===== config.mk =====
export PLATFORM = asap7
export DESIGN_NAME = spi_flash_reader_flat
export DESIGN_NICKNAME = d
export VERILOG_FILES = /design/src/rtl/spi_flash_reader_if.sv /design/src/rtl/spi_flash_reader.sv /design/src/flat_wrapper.sv
export SDC_FILE = /design/constraint.sdc
export NUM_CORES = 1
export LEC_CHECK = 0
export ABC_AREA = 1
export BUFFER_PORTS_ARGS = -buffer_cell BUFx2_ASAP7_75t_R
export CORE_MARGIN = 0.75
export CORE_UTILIZATION = 50
export CORNER = WC
export CTS_CLUSTER_DIAMETER = 5
export DETAILED_ROUTE_END_ITERATION = 10
export GPL_TIMING_DRIVEN = 0
export PLACE_DENSITY = 0.7
export SLEW_MARGIN = 20
export SYNTH_ARGS = -nofsm -noshare
export SYNTH_HDL_FRONTEND = slang
export SYNTH_SLANG_ARGS = --single-unit

===== constraint.sdc =====
# times in ps, capacitances in fF
create_clock -name clock -period 1210 [get_ports clock]
set_clock_uncertainty 5 [all_clocks]
set_input_delay 242 -clock clock [delete_from_list [all_inputs] [get_ports clock]]
set_output_delay 242 -clock clock [all_outputs]
set_load 10 [all_outputs]

===== src/rtl/spi_flash_reader_if.sv =====
//------------------------------------------------------------------------------
// spi_flash_reader_if : request/stream handshake and SPI pin bundle
// Revision 1.0
//------------------------------------------------------------------------------
`default_nettype none

interface spi_flash_reader_if;
  logic        start;
  logic [23:0] start_addr;
  logic [23:0] byte_count;
  logic        busy;
  logic        done;
  logic [7:0]  data_out;
  logic        data_valid;
  logic        data_ready;
  logic        flash_csn;
  logic        flash_sck;
  logic        flash_mosi;
  logic        flash_miso;

  modport slave (
    input  start, start_addr, byte_count, data_ready, flash_miso,
    output busy, done, data_out, data_valid, flash_csn, flash_sck, flash_mosi
  );

  modport master (
    output start, start_addr, byte_count, data_ready,
    input  busy, done, data_out, data_valid
  );

  modport flash (
    input  flash_csn, flash_sck, flash_mosi,
    output flash_miso
  );
endinterface

`default_nettype wire


===== src/rtl/spi_flash_reader.sv =====
//------------------------------------------------------------------------------
// spi_flash_reader : SPI READ (0x03) byte streamer with one-time 0xAB wake-up
// Revision 1.0
//------------------------------------------------------------------------------
`default_nettype none

module spi_flash_reader #(
  parameter int CLK_DIV     = 2,
  parameter int WAKE_CYCLES = 64
) (
  input  logic              clock,
  input  logic              reset_n,
  spi_flash_reader_if.slave bus
);

  localparam logic [2:0] S_IDLE     = 3'd0;
  localparam logic [2:0] S_WAKE_CMD = 3'd1;
  localparam logic [2:0] S_WAKE_GAP = 3'd2;
  localparam logic [2:0] S_CMD      = 3'd3;
  localparam logic [2:0] S_DATA     = 3'd4;
  localparam logic [2:0] S_HOLD     = 3'd5;
  localparam logic [2:0] S_FINISH   = 3'd6;

  localparam logic [7:0]  C_DIV_LAST = 8'(CLK_DIV - 1);
  localparam logic [15:0] C_GAP_LAST = 16'(WAKE_CYCLES - 1);
  localparam logic [7:0]  C_CMD_WAKE = 8'hAB;
  localparam logic [7:0]  C_CMD_READ = 8'h03;

  logic [2:0]  state_q, state_d;
  logic [7:0]  div_q, div_d;
  logic [5:0]  bit_q, bit_d;
  logic [15:0] gap_q, gap_d;
  logic [31:0] sr_q, sr_d;
  logic [7:0]  rx_q, rx_d;
  logic [23:0] addr_q, addr_d;
  logic [23:0] remain_q, remain_d;
  logic        woken_q, woken_d;
  logic        busy_q, busy_d;
  logic        done_q, done_d;
  logic        valid_q, valid_d;
  logic [7:0]  dout_q, dout_d;
  logic        csn_q, csn_d;
  logic        sck_q, sck_d;
  logic        mosi_q, mosi_d;

  logic        w_div_end;
  logic        w_bit_end;
  logic [5:0]  w_last_bit;
  logic [31:0] w_read_frame;

  assign w_div_end    = (div_q == C_DIV_LAST);
  assign w_bit_end    = w_div_end && sck_q;
  assign w_last_bit   = (state_q == S_CMD) ? 6'd31 : 6'd7;
  // The address comes straight off the bus when CMD is entered from IDLE.
  assign w_read_frame = {C_CMD_READ, (state_q == S_IDLE) ? bus.start_addr : addr_q};

  always_comb begin
    state_d  = state_q;
    div_d    = div_q;
    bit_d    = bit_q;
    gap_d    = gap_q;
    sr_d     = sr_q;
    rx_d     = rx_q;
    addr_d   = addr_q;
    remain_d = remain_q;
    woken_d  = woken_q;
    busy_d   = busy_q;
    done_d   = 1'b0;
    valid_d  = valid_q;
    dout_d   = dout_q;
    csn_d    = csn_q;
    sck_d    = sck_q;
    mosi_d   = mosi_q;

    case (state_q)
      S_IDLE: begin
        if (bus.start) begin
          busy_d   = 1'b1;
          addr_d   = bus.start_addr;
          remain_d = bus.byte_count;
          div_d    = 8'd0;
          bit_d    = 6'd0;
          sck_d    = 1'b0;
          if (bus.byte_count == 24'd0) begin
            state_d = S_FINISH;
            done_d  = 1'b1;
          end else if (!woken_q) begin
            state_d = S_WAKE_CMD;
            csn_d   = 1'b0;
            mosi_d  = C_CMD_WAKE[7];
            sr_d    = {C_CMD_WAKE[6:0], 25'd0};
          end else begin
            state_d = S_CMD;
            csn_d   = 1'b0;
            mosi_d  = w_read_frame[31];
            sr_d    = {w_read_frame[30:0], 1'b0};
          end
        end
      end

      S_WAKE_CMD, S_CMD, S_DATA: begin
        if (w_div_end) begin
          div_d = 8'd0;
          sck_d = !sck_q;
        end else begin
          div_d = div_q + 8'd1;
        end
        if (w_div_end && !sck_q && state_q == S_DATA) begin
          rx_d = {rx_q[6:0], bus.flash_miso};
        end
        if (w_bit_end) begin
          bit_d  = bit_q + 6'd1;
          mosi_d = sr_q[31];
          sr_d   = {sr_q[30:0], 1'b0};
          if (bit_q == w_last_bit) begin
            bit_d  = 6'd0;
            mosi_d = 1'b0;
            case (state_q)
              S_WAKE_CMD: begin
                state_d = S_WAKE_GAP;
                csn_d   = 1'b1;
                woken_d = 1'b1;
                gap_d   = 16'd0;
              end
              S_CMD: state_d = S_DATA;
              default: begin
                state_d = S_HOLD;
                valid_d = 1'b1;
                dout_d  = rx_q;
              end
            endcase
          end
        end
      end

      S_WAKE_GAP: begin
        gap_d = gap_q + 16'd1;
        if (gap_q == C_GAP_LAST) begin
          state_d = S_CMD;
          csn_d   = 1'b0;
          div_d   = 8'd0;
          bit_d   = 6'd0;
          sck_d   = 1'b0;
          mosi_d  = w_read_frame[31];
          sr_d    = {w_read_frame[30:0], 1'b0};
        end
      end

      S_HOLD: begin
        // SCK is already low and csn stays low, so the flash stream resumes in place.
        if (valid_q && bus.data_ready) begin
          valid_d  = 1'b0;
          remain_d = remain_q - 24'd1;
          if (remain_q != 24'd1) begin
            state_d = S_DATA;
          end else begin
            state_d = S_FINISH;
            csn_d   = 1'b1;
            done_d  = 1'b1;
          end
        end
      end

      S_FINISH: begin
        state_d = S_IDLE;
        busy_d  = 1'b0;
      end

      default: state_d = S_IDLE;
    endcase
  end

  always_ff @(posedge clock or negedge reset_n) begin
    if (!reset_n) begin
      state_q  <= S_IDLE;
      div_q    <= 8'd0;
      bit_q    <= 6'd0;
      gap_q    <= 16'd0;
      sr_q     <= 32'd0;
      rx_q     <= 8'd0;
      addr_q   <= 24'd0;
      remain_q <= 24'd0;
      woken_q  <= 1'b0;
      busy_q   <= 1'b0;
      done_q   <= 1'b0;
      valid_q  <= 1'b0;
      dout_q   <= 8'd0;
      csn_q    <= 1'b1;
      sck_q    <= 1'b0;
      mosi_q   <= 1'b0;
    end else begin
      state_q  <= state_d;
      div_q    <= div_d;
      bit_q    <= bit_d;
      gap_q    <= gap_d;
      sr_q     <= sr_d;
      rx_q     <= rx_d;
      addr_q   <= addr_d;
      remain_q <= remain_d;
      woken_q  <= woken_d;
      busy_q   <= busy_d;
      done_q   <= done_d;
      valid_q  <= valid_d;
      dout_q   <= dout_d;
      csn_q    <= csn_d;
      sck_q    <= sck_d;
      mosi_q   <= mosi_d;
    end
  end

  assign bus.busy       = busy_q;
  assign bus.done       = done_q;
  assign bus.data_out   = dout_q;
  assign bus.data_valid = valid_q;
  assign bus.flash_csn  = csn_q;
  assign bus.flash_sck  = sck_q;
  assign bus.flash_mosi = mosi_q;

endmodule

`default_nettype wire


===== src/flat_wrapper.sv =====
// flat-port wrapper written by rule: the top's interface ports become plain ports
module spi_flash_reader_flat 
#(
  parameter int CLK_DIV     = 2,
  parameter int WAKE_CYCLES = 64
)
  (clock, reset_n, bus_start, bus_start_addr, bus_byte_count, bus_data_ready, bus_flash_miso, bus_busy, bus_done, bus_data_out, bus_data_valid, bus_flash_csn, bus_flash_sck, bus_flash_mosi);
  spi_flash_reader_if bus_i ();
  input  logic clock;
  input  logic reset_n;
  input wire logic [$bits(bus_i.start)-1:0] bus_start;
  input wire logic [$bits(bus_i.start_addr)-1:0] bus_start_addr;
  input wire logic [$bits(bus_i.byte_count)-1:0] bus_byte_count;
  input wire logic [$bits(bus_i.data_ready)-1:0] bus_data_ready;
  input wire logic [$bits(bus_i.flash_miso)-1:0] bus_flash_miso;
  output wire logic [$bits(bus_i.busy)-1:0] bus_busy;
  output wire logic [$bits(bus_i.done)-1:0] bus_done;
  output wire logic [$bits(bus_i.data_out)-1:0] bus_data_out;
  output wire logic [$bits(bus_i.data_valid)-1:0] bus_data_valid;
  output wire logic [$bits(bus_i.flash_csn)-1:0] bus_flash_csn;
  output wire logic [$bits(bus_i.flash_sck)-1:0] bus_flash_sck;
  output wire logic [$bits(bus_i.flash_mosi)-1:0] bus_flash_mosi;
  assign bus_i.start = bus_start;
  assign bus_i.start_addr = bus_start_addr;
  assign bus_i.byte_count = bus_byte_count;
  assign bus_i.data_ready = bus_data_ready;
  assign bus_i.flash_miso = bus_flash_miso;
  assign bus_busy = bus_i.busy;
  assign bus_done = bus_i.done;
  assign bus_data_out = bus_i.data_out;
  assign bus_data_valid = bus_i.data_valid;
  assign bus_flash_csn = bus_i.flash_csn;
  assign bus_flash_sck = bus_i.flash_sck;
  assign bus_flash_mosi = bus_i.flash_mosi;
  spi_flash_reader #(.CLK_DIV(CLK_DIV), .WAKE_CYCLES(WAKE_CYCLES)) u_core (.clock(clock), .reset_n(reset_n), .bus(bus_i));
endmodule

==> results_tabular.tex, run 1 <==
\begin{tabular}{lr}
\hline
Metric & Value \\
\hline
\multicolumn{2}{l}{\textbf{Floorplanning}} \\
Die ar. & 296 µm² \\
Vertical extent of the die & 17.2 µm \\
Starting utilization of the core area & 0.512 \\
Number of placed I/O pins & 67 \\
Area of the core & 241 µm² \\
Row cnt & 57 \\
Die width & 17.2 µm \\
\multicolumn{2}{l}{\textbf{Global routing}} \\
First-pass GRT wire length & 3810 µm \\
Most used routing layer in global routing & M2 \\
GR Layer Usage M4 & 0.0247 \\
Fraction of M3 tracks used by global routing & 0.193 \\
Total GRT Usage & 0.0974 \\
Largest net degree at the start of global routing & 55 \\
Vias in the first global route & 7943 \\
Remaining global-route overflow & 0 \\
Global Route M2 Usage & 0.241 \\
\multicolumn{2}{l}{\textbf{Finish}} \\
Area growth from synthesis to layout & 16.0\% \\
Sequential Area & 51.2 µm² \\
Filler cell count & 1346 \\
Fraction of final layout cells sized beyond drive strength 1 & 0.193 \\
\# diodes & 0 \\
Area used by multi-input combinational logic & 62.7 µm² \\
Total number of nets in the final design & 1187 \\
\multicolumn{2}{l}{\textbf{Clocking}} \\
Clock Sinks & 135 \\
Clock Latency Late Sink & 124 ps \\
Count of instances resized after the clock tree is built & 0 \\
Max clock buf depth & 2 \\
Clock root buffer & BUFx4\_ASAP7\_75t\_R \\
CTS hold repair buffers & 0 \\
Post-CTS setup-driven buffer insertion count & 0 \\
Depth of the CTS H-tree & 4 \\
TritonCTS clock tree & built \\
TritonCTS Buffers & 17 \\
Clock transition at the registers of the reported paths & 23 ps \\
\multicolumn{2}{l}{\textbf{Detailed routing}} \\
Average detailed-routed wire length per instance & 1.80 µm \\
Routed vias & 8484 \\
Via density per instance & 6.73 \\
Residual DRC count & 0 \\
Detailed-routing iteration count for the pre-antenna-repair pass & 4 \\
1st-iter DRT viols & 162 \\
Routed Antenna Nets & 0 \\
Final wirelength & 2260 µm \\
\multicolumn{2}{l}{\textbf{Pwr}} \\
Leakage Power & 1380 nW \\
Maximum vdd ir drop & 0.00177 V \\
Pwr per Cell Area & 4140 mW/mm² \\
\multicolumn{2}{l}{\textbf{Timing}} \\
Final-layout worst hold slack & 80.0 ps \\
Peak clock frequency supported by timing & 1660 MHz \\
RSZ-0062 raised after global routing & no \\
Period Utilization, post-route & 0.499 \\
Final TNS setup & 0 ps \\
Slew at the pin closest to its max-slew limit & 111 ps \\
Pins over their slew limit & 0 \\
Final worst path period need & 603 ps \\
Final Hold Violating Endpoints & 0 \\
Worst relative slew slack & 0.652 \\
Count of final setup violators & 0 \\
\multicolumn{2}{l}{\textbf{Synthesis}} \\
Average cell area after synthesis & 0.135 µm² \\
Synthesized flop and latch total & 135 \\
Post-synth top area cell & DFFASRHQNx1\_ASAP7\_75t\_R \\
Flip-flop cell with the highest count after synthesis & DFFASRHQNx1\_ASAP7\_75t\_R \\
Post-synthesis cell type count & 33 \\
Ranking of synthesized cells by area & DFFASRHQNx1\_ASAP7\_75t\_R (42\%), OAI21x1\_ASAP7\_75t\_R (10\%), NOR2x1\_ASAP7\_75t\_R (9.9\%) \\
Mapped Cells & 913 \\
Number of warnings printed during yosys synthesis & 1 \\
Post-Synthesis Cell Area & 123 µm² \\
Fraction of synthesized cell area taken by the top area cell type & 0.415 \\
Fraction of registers with async set/reset & 1.00 \\
Proportion of synthesized chip area in sequential cells & 0.415 \\
\multicolumn{2}{l}{\textbf{Placement}} \\
Number of I/O port buffers & 66 \\
Detailed-placement wirelength estimate & 1680 µm \\
Weighted congestion reported at the end of routability-driven placement & 0.564 \\
\multicolumn{2}{l}{\textbf{Worst setup path}} \\
Critical path arrival & 356 ps \\
Endpoint required time on the critical path & 963 ps \\
Worst Setup Path Type & reg -> out \\
Critical Path End Type & primary output \\
Worst-path fanout max & 5 \\
Sort of element at the start of the critical path & flop \\
\multicolumn{2}{l}{\textbf{Run status}} \\
Outcome & completed \\
\multicolumn{2}{l}{\textbf{Hold path}} \\
Classification of the worst-slack hold path & reg -> reg \\
\multicolumn{2}{l}{\textbf{Job}} \\
Max-cap violations & 0 \\
\hline
\end{tabular}
==> report_power, final <==
part	switching (mW)	internal [mW]	leakage (nW)	total, mW
combinational	0.200	0.121	1000	0.322
sequential	0.0282	0.144	283	0.173
clock	0.0422	0.0554	93.7	0.0976
==> per-stage QoR <==
stage,total power [mW],worst slack [ps],instances,utilization,instance area (µm²)
2_1_floorplan,0.453,642,1047,-,129
3_3_place_gp,0.493,406,1227,0.570,137
3_5_place_dp,0.496,548,1229,0.574,138
4_1_cts,0.595,602,1260,0.594,143
5_1_grt,0.618,589,1260,0.594,143
6_report,0.592,607,1260,0.594,143
==> synthesized netlist by cell type (2+ instances only) <==
library cell / number
NOR2x1_ASAP7_75t_R: 139
DFFASRHQNx1_ASAP7_75t_R: 135
INVx1_ASAP7_75t_R: 116
OAI21x1_ASAP7_75t_R: 108
AO21x1_ASAP7_75t_R: 93
NAND2x1_ASAP7_75t_R: 84
BUFx2_ASAP7_75t_R: 37
AOI22x1_ASAP7_75t_R: 25
AND2x2_ASAP7_75t_R: 23
OAI22x1_ASAP7_75t_R: 20
AOI21x1_ASAP7_75t_R: 19
AND3x1_ASAP7_75t_R: 17
OA21x2_ASAP7_75t_R: 17
XOR2x2_ASAP7_75t_R: 15
OR3x1_ASAP7_75t_R: 11
BUFx3_ASAP7_75t_R: 7
INVx2_ASAP7_75t_R: 6
NAND3x1_ASAP7_75t_R: 6
NOR3x1_ASAP7_75t_R: 6
AO22x1_ASAP7_75t_R: 5
XNOR2x2_ASAP7_75t_R: 5
BUFx4f_ASAP7_75t_R: 4
AND4x1_ASAP7_75t_R: 2
NAND2x2_ASAP7_75t_R: 2
OA211x2_ASAP7_75t_R: 2
OR4x1_ASAP7_75t_R: 2
==> flip-flops by register name (all words and copies together) (netlist names) <==
name	count
u_core.bus.flash_csn	1
u_core.addr_q	24
u_core.sr_q	31
u_core.bus.flash_mosi	1
u_core.woken_q	1
u_core.rx_q	8
u_core.bus.busy	1
u_core.div_q	8
u_core.state_q	3
u_core.bus.data_valid	1
u_core.bus.done	1
u_core.bus.data_out	8
u_core.bit_q	6
u_core.gap_q	16
u_core.remain_q	24
u_core.bus.flash_sck	1
==> routing by layer <==
metal	routed length, µm	vias up
M6	0	0
M5	39	0
M1	-	3277
M7	0	-
M2	908	4749
M3	1130	404
M4	180	54
==> placed cells by master, fill, tap and decap left out, types with 4 or more instances in the layout <==
cell and instances:
AOI22x1_ASAP7_75t_R 25, BUFx3_ASAP7_75t_R 7, INVx2_ASAP7_75t_R 6, OA21x2_ASAP7_75t_R 17, DFFASRHQNx1_ASAP7_75t_R 135, TIEHIx1_ASAP7_75t_R 135
XOR2x2_ASAP7_75t_R 15, BUFx10_ASAP7_75t_R 18, OR3x1_ASAP7_75t_R 11, BUFx2_ASAP7_75t_R 104, AOI21x1_ASAP7_75t_R 19, BUFx4f_ASAP7_75t_R 4
AO21x1_ASAP7_75t_R 93, NOR2x1_ASAP7_75t_R 139, OAI22x1_ASAP7_75t_R 20, AND3x1_ASAP7_75t_R 17, XNOR2x2_ASAP7_75t_R 5, INVx1_ASAP7_75t_R 116
AND2x2_ASAP7_75t_R 23, NAND2x1_ASAP7_75t_R 84, AO22x1_ASAP7_75t_R 5, OAI21x1_ASAP7_75t_R 108, NOR3x1_ASAP7_75t_R 6, INVx3_ASAP7_75t_R 6
NAND3x1_ASAP7_75t_R 6
==> worst paths after layout <==
| kind | from | end | slack, ps | cells after the start |
|---|---|---|---|---|
| max | u_core.bus.flash_sck | bus_flash_sck | 607 | 3 |
| min in group asynchronous | reset_n | u_core.gap_q[1] | 115 | 1 |
| max in group asynchronous | reset_n | u_core.remain_q[3] | 964 | 2 |
| max reg2reg | u_core.state_q[1] | u_core.gap_q[6] | 627 | 9 |
| min reg2reg | u_core.remain_q[11] | u_core.remain_q[11] | 80 | 1 |
| min | u_core.remain_q[11] | u_core.remain_q[11] | 80 | 1 |
==> worst max-delay path: stages (launching register included) <==
cell and delay [ps]:
DFFASRHQNx1_ASAP7_75t_R 84, BUFx2_ASAP7_75t_R 47, INVx1_ASAP7_75t_R 32, BUFx2_ASAP7_75t_R 67
==> area by class of cell <==
cell class | instances | area share
tie | 135 | 0.0413
clock buffer | 21 | 0.0274
inverter | 123 | 0.0384
multi-input combinational | 605 | 0.438
timing repair buffer | 68 | 0.0405
tap | 114 | 0.0232
clock inverter | 10 | 0.00601
sequential | 135 | 0.358
buffer | 49 | 0.0274
==> cell families (layout without fill, tap and decap cells) <==
group           after synthesis  after routing  share of synthesized area
compound gates              291            291                      0.263
other cells                   1            135                   0.000355
xor+xnor                     20             20                     0.0260
simple gates                294            294                      0.219
flops                       135            135                      0.415
buf+inv                     172            271                     0.0764
(Power assumes the default switching activity.)
==> run 2, diff against run 1 <==
==> constraint.sdc (replaced) <==
# times in ps, capacitances in fF
create_clock -name clock -period 560 [get_ports clock]
set_clock_uncertainty 5 [all_clocks]
set_input_delay 112 -clock clock [delete_from_list [all_inputs] [get_ports clock]]
set_output_delay 112 -clock clock [all_outputs]
set_load 10 [all_outputs]
==> run 2 against run 1 <==
First-iteration DRC count fell by 6.8%; global-route usage about the same; combinational power increased by 120%; non-clock buffer count grew 12; largest power group unchanged; sequential cell count stayed put; count of clock-buffer cells in the layout unchanged; hold slack lost 71 ps; register-to-register slack lost 610 ps; largest cell class unchanged; die area is the same; sequential share of layout area is 0.27 points lower; sequential power rose by 120%; highest routed layer unchanged.
==> results_tabular.tex, run 2 (synthesis results as in run 1) <==
\begin{tabular}{lr}
\hline
Metric & Value \\
\hline
\multicolumn{2}{l}{\textbf{Finish}} \\
Layout Utilization & 0.598 (+0.00448) \\
Max FFs per register & 31 (unchanged) \\
Reg with most FFs & u\_core.sr\_q \\
\# diodes & 0 (unchanged) \\
Filler cell count & 1336 (-0.74\%) \\
Fraction of final layout cells sized beyond drive strength 1 & 0.203 (+0.0101) \\
Area used by multi-input combinational logic & 62.8 µm² (+0.19\%) \\
Most common cell after layout, fill and taps aside & NOR2x1\_ASAP7\_75t\_R \\
Total non-filler cell area in the finished layout & 144 µm² (+0.75\%) \\
Total number of nets in the final design & 1199 (+1.0\%) \\
Largest regs & u\_core.sr\_q (31), u\_core.addr\_q (24), u\_core.remain\_q (24) \\
Sequential Area & 51.2 µm² (unchanged) \\
Area growth from synthesis to layout & 16.9\% \\
Commonest cells after routing, fill and taps aside & NOR2x1\_ASAP7\_75t\_R (138), DFFASRHQNx1\_ASAP7\_75t\_R (135), TIEHIx1\_ASAP7\_75t\_R (135), INVx1\_ASAP7\_75t\_R (116), BUFx2\_ASAP7\_75t\_R (110) \\
\multicolumn{2}{l}{\textbf{Global routing}} \\
GR Layer Usage M4 & 0.0247 (unchanged) \\
First-pass GRT wire length & 3810 µm (about the same) \\
Vias in the first global route & 7953 (+0.13\%) \\
Largest net degree at the start of global routing & 55 (unchanged) \\
Fraction of M3 tracks used by global routing & 0.193 (+0.000202) \\
Global Route M2 Usage & 0.241 (-0.000250) \\
Total GRT Usage & 0.0975 (about the same) \\
Remaining global-route overflow & 0 (unchanged) \\
Most used routing layer in global routing & M2 \\
\multicolumn{2}{l}{\textbf{Detailed routing}} \\
Via density per instance & 6.68 (-0.78\%) \\
Residual DRC count & 0 (unchanged) \\
Routed vias & 8498 (+0.17\%) \\
Routed Antenna Nets & 0 (unchanged) \\
Detailed-routing iteration count for the pre-antenna-repair pass & 4 (unchanged) \\
1st-iter DRT viols & 151 (-6.8\%) \\
Average detailed-routed wire length per instance & 1.78 µm (-0.64\%) \\
Final wirelength & 2270 µm (+0.31\%) \\
\multicolumn{2}{l}{\textbf{Timing}} \\
Final worst path period need & 544 ps \\
Period Utilization, post-route & 0.972 \\
Peak clock frequency supported by timing & 1840 MHz \\
RSZ-0062 raised after global routing & yes \\
Final-layout worst hold slack & 9.06 ps (-71.0 ps) \\
Final Hold Violating Endpoints & 0 (unchanged) \\
Worst relative slew slack & 0.664 (+0.0114) \\
Pins over their slew limit & 0 (unchanged) \\
PnR worst setup slack & 15.8 ps (-591 ps) \\
Count of final setup violators & 0 (unchanged) \\
Slew at the pin closest to its max-slew limit & 108 ps (-3.65 ps) \\
\multicolumn{2}{l}{\textbf{Placement}} \\
Dpl cell area & 138 µm² (unchanged) \\
Worst setup timing slack at the placement stage & -23.8 ps (-572 ps) \\
Number of I/O port buffers & 66 (unchanged) \\
Detailed-placement wirelength estimate & 1680 µm (unchanged) \\
Weighted congestion reported at the end of routability-driven placement & 0.564 (unchanged) \\
\multicolumn{2}{l}{\textbf{Worst setup path}} \\
Critical path arrival & 625 ps (+269 ps) \\
Endpoint required time on the critical path & 641 ps (-322 ps) \\
Flop-to-flop setup slack & 16 ps (-611 ps) \\
Sort of element at the start of the critical path & flop \\
Reg2Reg Launch Point & u\_core.state\_q[2] \\
Worst Setup Path Type & reg -> reg \\
Worst Reg-to-Reg Cells & 10 (+1) \\
Worst-path fanout max & 10 (+5) \\
Critical Path End Type & flop \\
R2r endpoint & u\_core.remain\_q[7] \\
\multicolumn{2}{l}{\textbf{Floorplanning}} \\
Number of placed I/O pins & 67 (unchanged) \\
Die width & 17.2 µm (unchanged) \\
Row cnt & 57 (unchanged) \\
Starting utilization of the core area & 0.512 (unchanged) \\
Die ar. & 296 µm² (unchanged) \\
Area of the core & 241 µm² (unchanged) \\
Vertical extent of the die & 17.2 µm (unchanged) \\
\multicolumn{2}{l}{\textbf{Clocking}} \\
Depth of the CTS H-tree & 4 (unchanged) \\
Max clock buf depth & 2 (unchanged) \\
Clock Sinks & 135 (unchanged) \\
TritonCTS clock tree & built \\
Clock transition at the registers of the reported paths & 23 ps (about the same) \\
Clock Latency Late Sink & 124 ps (about the same) \\
TritonCTS Buffers & 17 (unchanged) \\
Clock root buffer & BUFx4\_ASAP7\_75t\_R \\
\multicolumn{2}{l}{\textbf{Pwr}} \\
Leakage Power & 1400 nW (+1.7\%) \\
Power after layout & 1.29 mW (+120\%) \\
Maximum vdd ir drop & 0.00387 V (+120\%) \\
Pwr per Cell Area & 8950 mW/mm² (+120\%) \\
\multicolumn{2}{l}{\textbf{Hold path}} \\
Classification of the worst-slack hold path & in -> async \\
\multicolumn{2}{l}{\textbf{Run status}} \\
Outcome & completed \\
\multicolumn{2}{l}{\textbf{Job}} \\
Max-cap violations & 0 (unchanged) \\
\hline
\end{tabular}
## run 2: changes by cell type in the layout (fill, tap and decap cells not counted), sizes merged
cell  delta
BUF     +12
## run 2: worst max-delay path by stage
| stage | startpoint | end | slack, ps | cells after the start |
|---|---|---|---|---|
| 3_5_place_dp | u_core.state_q[1] | u_core.gap_q[1] | -24 | 9 |
| 4_1_cts | u_core.state_q[2] | u_core.gap_q[1] | 0.03 | 10 |
| 2_1_floorplan | u_core.state_q[1] | u_core.gap_q[4] | 45 | 9 |
| 5_1_grt | u_core.state_q[2] | u_core.remain_q[7] | -1 | 10 |
| 3_3_place_gp | reset_n | u_core.bus.flash_csn | -114 | 1 |
| 6_report | u_core.state_q[2] | u_core.remain_q[7] | 16 | 10 |
## run 2: repair_timing
action | in CTS | in global routing
hold buffers | 1 | 0
setup endpoints to repair | 40 | 48
gates resized for setup | 0 | 7
pin swaps | 1 | 2
setup buffers | 2 | 9
hold endpoints to repair | 28 | 0
## run 2: layout make-up
cell class / instances / share of cell area
clock inverter: 10 / 0.00597
inverter: 123 / 0.0381
timing repair buffer: 80 / 0.0463
multi-input combinational: 605 / 0.436
clock buffer: 21 / 0.0272
sequential: 135 / 0.355
buffer: 49 / 0.0277
tap: 114 / 0.0231
tie: 135 / 0.0410
## run 2: metrics by stage
| step | setup TNS [ps] | cells |
|---|---|---|
| after floorplan | 0 | 1047 |
| after global placement | -396 | 1227 |
| after detailed placement | -316 | 1229 |
| after CTS | 0 | 1263 |
| after global routing | -1.02 | 1272 |
| final | 0 | 1272 |
## run 2: routing by layer
metal  share of wire  vias to the layer above  wire length [µm]
M1                 -                     3301                 -
M2              0.40                     4766               912
M3              0.50                      381              1140
M4             0.078                       50               178
M5             0.018                        0                40
M6                 0                        0                 0
M7                 0                        -                 0
## run 2: critical path, stage by stage, from the launching register on
cell	delay, ps
DFFASRHQNx1_ASAP7_75t_R	90
BUFx4f_ASAP7_75t_R	45
INVx3_ASAP7_75t_R	27
NAND2x1_ASAP7_75t_R	27
NOR2x1_ASAP7_75t_R	57
NAND2x1_ASAP7_75t_R	59
NAND2x2_ASAP7_75t_R	44
INVx2_ASAP7_75t_R	31
BUFx3_ASAP7_75t_R	54
AO21x1_ASAP7_75t_R	43
OAI22x1_ASAP7_75t_R	21
## run 2: report_power, final
group	leakage, nW	internal (mW)	switching, mW
Sequential	283	0.311	0.0605
Combinational	1030	0.270	0.436
Clock	93.7	0.120	0.0911
Total	1400	0.701	0.588
==> run 3, diff against run 2 <==
--- a/config.mk
+++ b/config.mk
@@ -14,6 +14,7 @@
 export DETAILED_ROUTE_END_ITERATION = 10
 export GPL_TIMING_DRIVEN = 0
 export PLACE_DENSITY = 0.7
+export REMOVE_ABC_BUFFERS = 1
 export SLEW_MARGIN = 20
 export SYNTH_ARGS = -nofsm -noshare
 export SYNTH_HDL_FRONTEND = slang
==> run 3 against run 2 <==
Via count is 1.2% lower; hold slack better by 0.30 ps; die area stayed put; critical path depth stayed put; setup slack better by 2.1 ps; critical path type unchanged; highest routed layer unchanged; largest cell class unchanged; non-clock buffer count stayed put; first-iteration DRC count is 5.3% higher; count of clock-buffer cells in the layout is 4 lower; clock power is 6% higher.
==> results_tabular.tex, run 3 (synthesis results as in run 1) <==
\begin{tabular}{lr}
\hline
Metric & Value \\
\hline
\multicolumn{2}{l}{\textbf{Run status}} \\
Outcome & completed \\
\multicolumn{2}{l}{\textbf{Worst setup path}} \\
Endpoint required time on the critical path & 647 ps (+6 ps) \\
Worst Setup Path Type & reg -> reg \\
Critical path arrival & 629 ps (+4 ps) \\
Reg2Reg Launch Point & u\_core.state\_q[0] \\
Worst-path fanout max & 10 (unchanged) \\
Sum of buffers and inverters on the critical path & 4 (unchanged) \\
Cell Chain, Critical Path & INVx2, OA21x2, AOI21x1, OAI21x1, NAND3x2, BUFx6f, BUFx6f, BUFx6f, OAI21x1, OAI21x1 \\
Critical Path End Type & flop \\
Critical path launch point & u\_core.state\_q[0] \\
Delay contributed by the slowest stage of the critical path & 115 ps (+25 ps) \\
Sort of element at the start of the critical path & flop \\
Slowest cell on the critical path & DFFASRHQNx1\_ASAP7\_75t\_R \\
Crit path max-delay family & compound AO/OA/AOI/OAI gates \\
\multicolumn{2}{l}{\textbf{Global routing}} \\
Remaining global-route overflow & 0 (unchanged) \\
First-pass GRT wire length & 3750 µm (-1.4\%) \\
Vias in the first global route & 8091 (+1.7\%) \\
Total GRT Usage & 0.0943 (-0.00315) \\
Largest net degree at the start of global routing & 59 (+7.3\%) \\
\multicolumn{2}{l}{\textbf{Timing}} \\
Slew at the pin closest to its max-slew limit & 229 ps (+121 ps) \\
Worst relative slew slack & 0.284 (-0.379) \\
RSZ-0062 raised after global routing & no \\
Pins over their slew limit & 0 (unchanged) \\
Count of final setup violators & 0 (unchanged) \\
Peak clock frequency supported by timing & 1840 MHz (+0.40\%) \\
Final TNS setup & 0 ps (unchanged) \\
Final Hold Violating Endpoints & 0 (unchanged) \\
Period Utilization, post-route & 0.968 (-0.00383) \\
Final-layout worst hold slack & 9.36 ps (+0.296 ps) \\
Final worst path period need & 542 ps (-2.14 ps) \\
\multicolumn{2}{l}{\textbf{Clocking}} \\
TritonCTS clock tree & built \\
Clock root buffer & BUFx4\_ASAP7\_75t\_R \\
Clock transition at the registers of the reported paths & 27 ps (+4 ps) \\
Max clock buf depth & 2 (unchanged) \\
Clock Latency Late Sink & 127 ps (+3 ps) \\
Clock Sinks & 135 (unchanged) \\
Depth of the CTS H-tree & 4 (unchanged) \\
TritonCTS Buffers & 17 (unchanged) \\
\multicolumn{2}{l}{\textbf{Floorplanning}} \\
Die width & 17.2 µm (unchanged) \\
Die ar. & 296 µm² (unchanged) \\
Number of placed I/O pins & 67 (unchanged) \\
Vertical extent of the die & 17.2 µm (unchanged) \\
Starting utilization of the core area & 0.512 (unchanged) \\
Row cnt & 57 (unchanged) \\
Area of the core & 241 µm² (unchanged) \\
\multicolumn{2}{l}{\textbf{Placement}} \\
Cells after DPL & 1215 (-1.1\%) \\
Weighted congestion reported at the end of routability-driven placement & 0.538 (-4.6\%) \\
Number of I/O port buffers & 66 (unchanged) \\
Detailed-placement wirelength estimate & 1600 µm (-4.7\%) \\
\multicolumn{2}{l}{\textbf{Hold path}} \\
Classification of the worst-slack hold path & in -> reg \\
Hold Startpoint & bus\_start\_addr[10] \\
\multicolumn{2}{l}{\textbf{Detailed routing}} \\
Final wirelength & 2170 µm (-4.3\%) \\
Routed vias & 8399 (-1.2\%) \\
1st-iter DRT viols & 159 (+5.3\%) \\
Residual DRC count & 0 (unchanged) \\
Detailed-routing iteration count for the pre-antenna-repair pass & 3 (-1) \\
Via density per instance & 6.60 (-1.2\%) \\
Routed Antenna Nets & 0 (unchanged) \\
Average detailed-routed wire length per instance & 1.71 µm (-4.4\%) \\
\multicolumn{2}{l}{\textbf{Pwr}} \\
Maximum vdd ir drop & 0.00385 V (-0.37\%) \\
Leakage Power & 1490 nW (+6.4\%) \\
Power after layout & 1.35 mW (+4.4\%) \\
Pwr per Cell Area & 9120 mW/mm² (+1.8\%) \\
\multicolumn{2}{l}{\textbf{Finish}} \\
Non-filler cells, final & 1273 (+0.079\%) \\
Filler cell count & 1312 (-1.8\%) \\
\# diodes & 0 (unchanged) \\
Largest regs & u\_core.sr\_q (31), u\_core.addr\_q (24), u\_core.remain\_q (24) \\
Total number of nets in the final design & 1199 (unchanged) \\
Commonest cells after routing, fill and taps aside & NOR2x1\_ASAP7\_75t\_R (136), DFFASRHQNx1\_ASAP7\_75t\_R (135), TIEHIx1\_ASAP7\_75t\_R (135), INVx1\_ASAP7\_75t\_R (113), OAI21x1\_ASAP7\_75t\_R (108) \\
Fraction of final layout cells sized beyond drive strength 1 & 0.210 (+0.00673) \\
Max FFs per register & 31 (unchanged) \\
Reg with most FFs & u\_core.sr\_q \\
Most common cell after layout, fill and taps aside & NOR2x1\_ASAP7\_75t\_R \\
Area growth from synthesis to layout & 19.8\% \\
\multicolumn{2}{l}{\textbf{Job}} \\
Max-cap violations & 0 (unchanged) \\
\hline
\end{tabular}
[run 3: cell types whose count changed in the layout (fill, tap and decap cells not counted), sizes merged]
cell | previous run | this run
INV | 133 | 134
CKINVDC | 0 | 4
BUF | 150 | 146
[run 3: report_power, final]
part           switching [mW]  internal (mW)  total, mW
Combinational           0.438          0.310      0.750
Clock                   0.110          0.114      0.224
Sequential             0.0622          0.311      0.374
[run 3: area by class of cell]
type | count | area [µm²] | share of cell area
Sequential cell | 135 | 51.2 | 0.346
Multi-Input combinational cell | 605 | 62.9 | 0.426
Inverter | 123 | 5.60 | 0.0379
Clock buffer | 17 | 3.37 | 0.0228
Tie cell | 135 | 5.90 | 0.0400
Tap cell | 114 | 3.32 | 0.0225
Clock inverter | 15 | 2.54 | 0.0172
Timing Repair Buffer | 129 | 12.9 | 0.0875
[run 3: what timing repair did]
item,CTS,global route
pin swaps,3,0
setup buffers,14,10
gates resized for setup,7,1
endpoints found under the setup margin,69,44
hold endpoints to repair,33,6
hold buffers,1,1
[run 3: per-layer routing]
metal  global-route usage  vias up  wire [µm]
M7                      0        -          0
M6                      0        0          0
M5                 0.0195        0         42
M4                 0.0234       55        159
M3                  0.191      352       1090
M2                  0.227     4689        882
M1                      -     3303          -
[run 3: path summary, 6_finish.rpt]
check | end | slack (ps) | cells past startpoint
min in group asynchronous | u_core.remain_q[23] | 26 | 3
setup / recovery | u_core.sr_q[8] | 18 | 10
hold / removal | u_core.addr_q[10] | 9 | 2
hold reg to reg | u_core.remain_q[11] | 80 | 1
setup reg to reg | u_core.sr_q[8] | 18 | 10
max in group asynchronous | u_core.bus.flash_csn | 389 | 4
[run 3: metrics by stage]
step / setup slack [ps] / area (µm²) / utilization
floorplan: -431 / 125 / -
global placement: -625 / 133 / 0.553
detailed placement: -87.0 / 139 / 0.579
CTS: 6.84 / 147 / 0.610
global route: 3.01 / 148 / 0.613
finish: 17.9 / 148 / 0.613
[run 3: worst reg2reg max path, stage delays in order (launching register included)]
cell and delay, ps:
DFFASRHQNx1_ASAP7_75t_R 115, INVx2_ASAP7_75t_R 34, OA21x2_ASAP7_75t_R 58, AOI21x1_ASAP7_75t_R 50
OAI21x1_ASAP7_75t_R 43, NAND3x2_ASAP7_75t_R 47, BUFx6f_ASAP7_75t_R 46, BUFx6f_ASAP7_75t_R 37
BUFx6f_ASAP7_75t_R 37, OAI21x1_ASAP7_75t_R 23, OAI21x1_ASAP7_75t_R 15
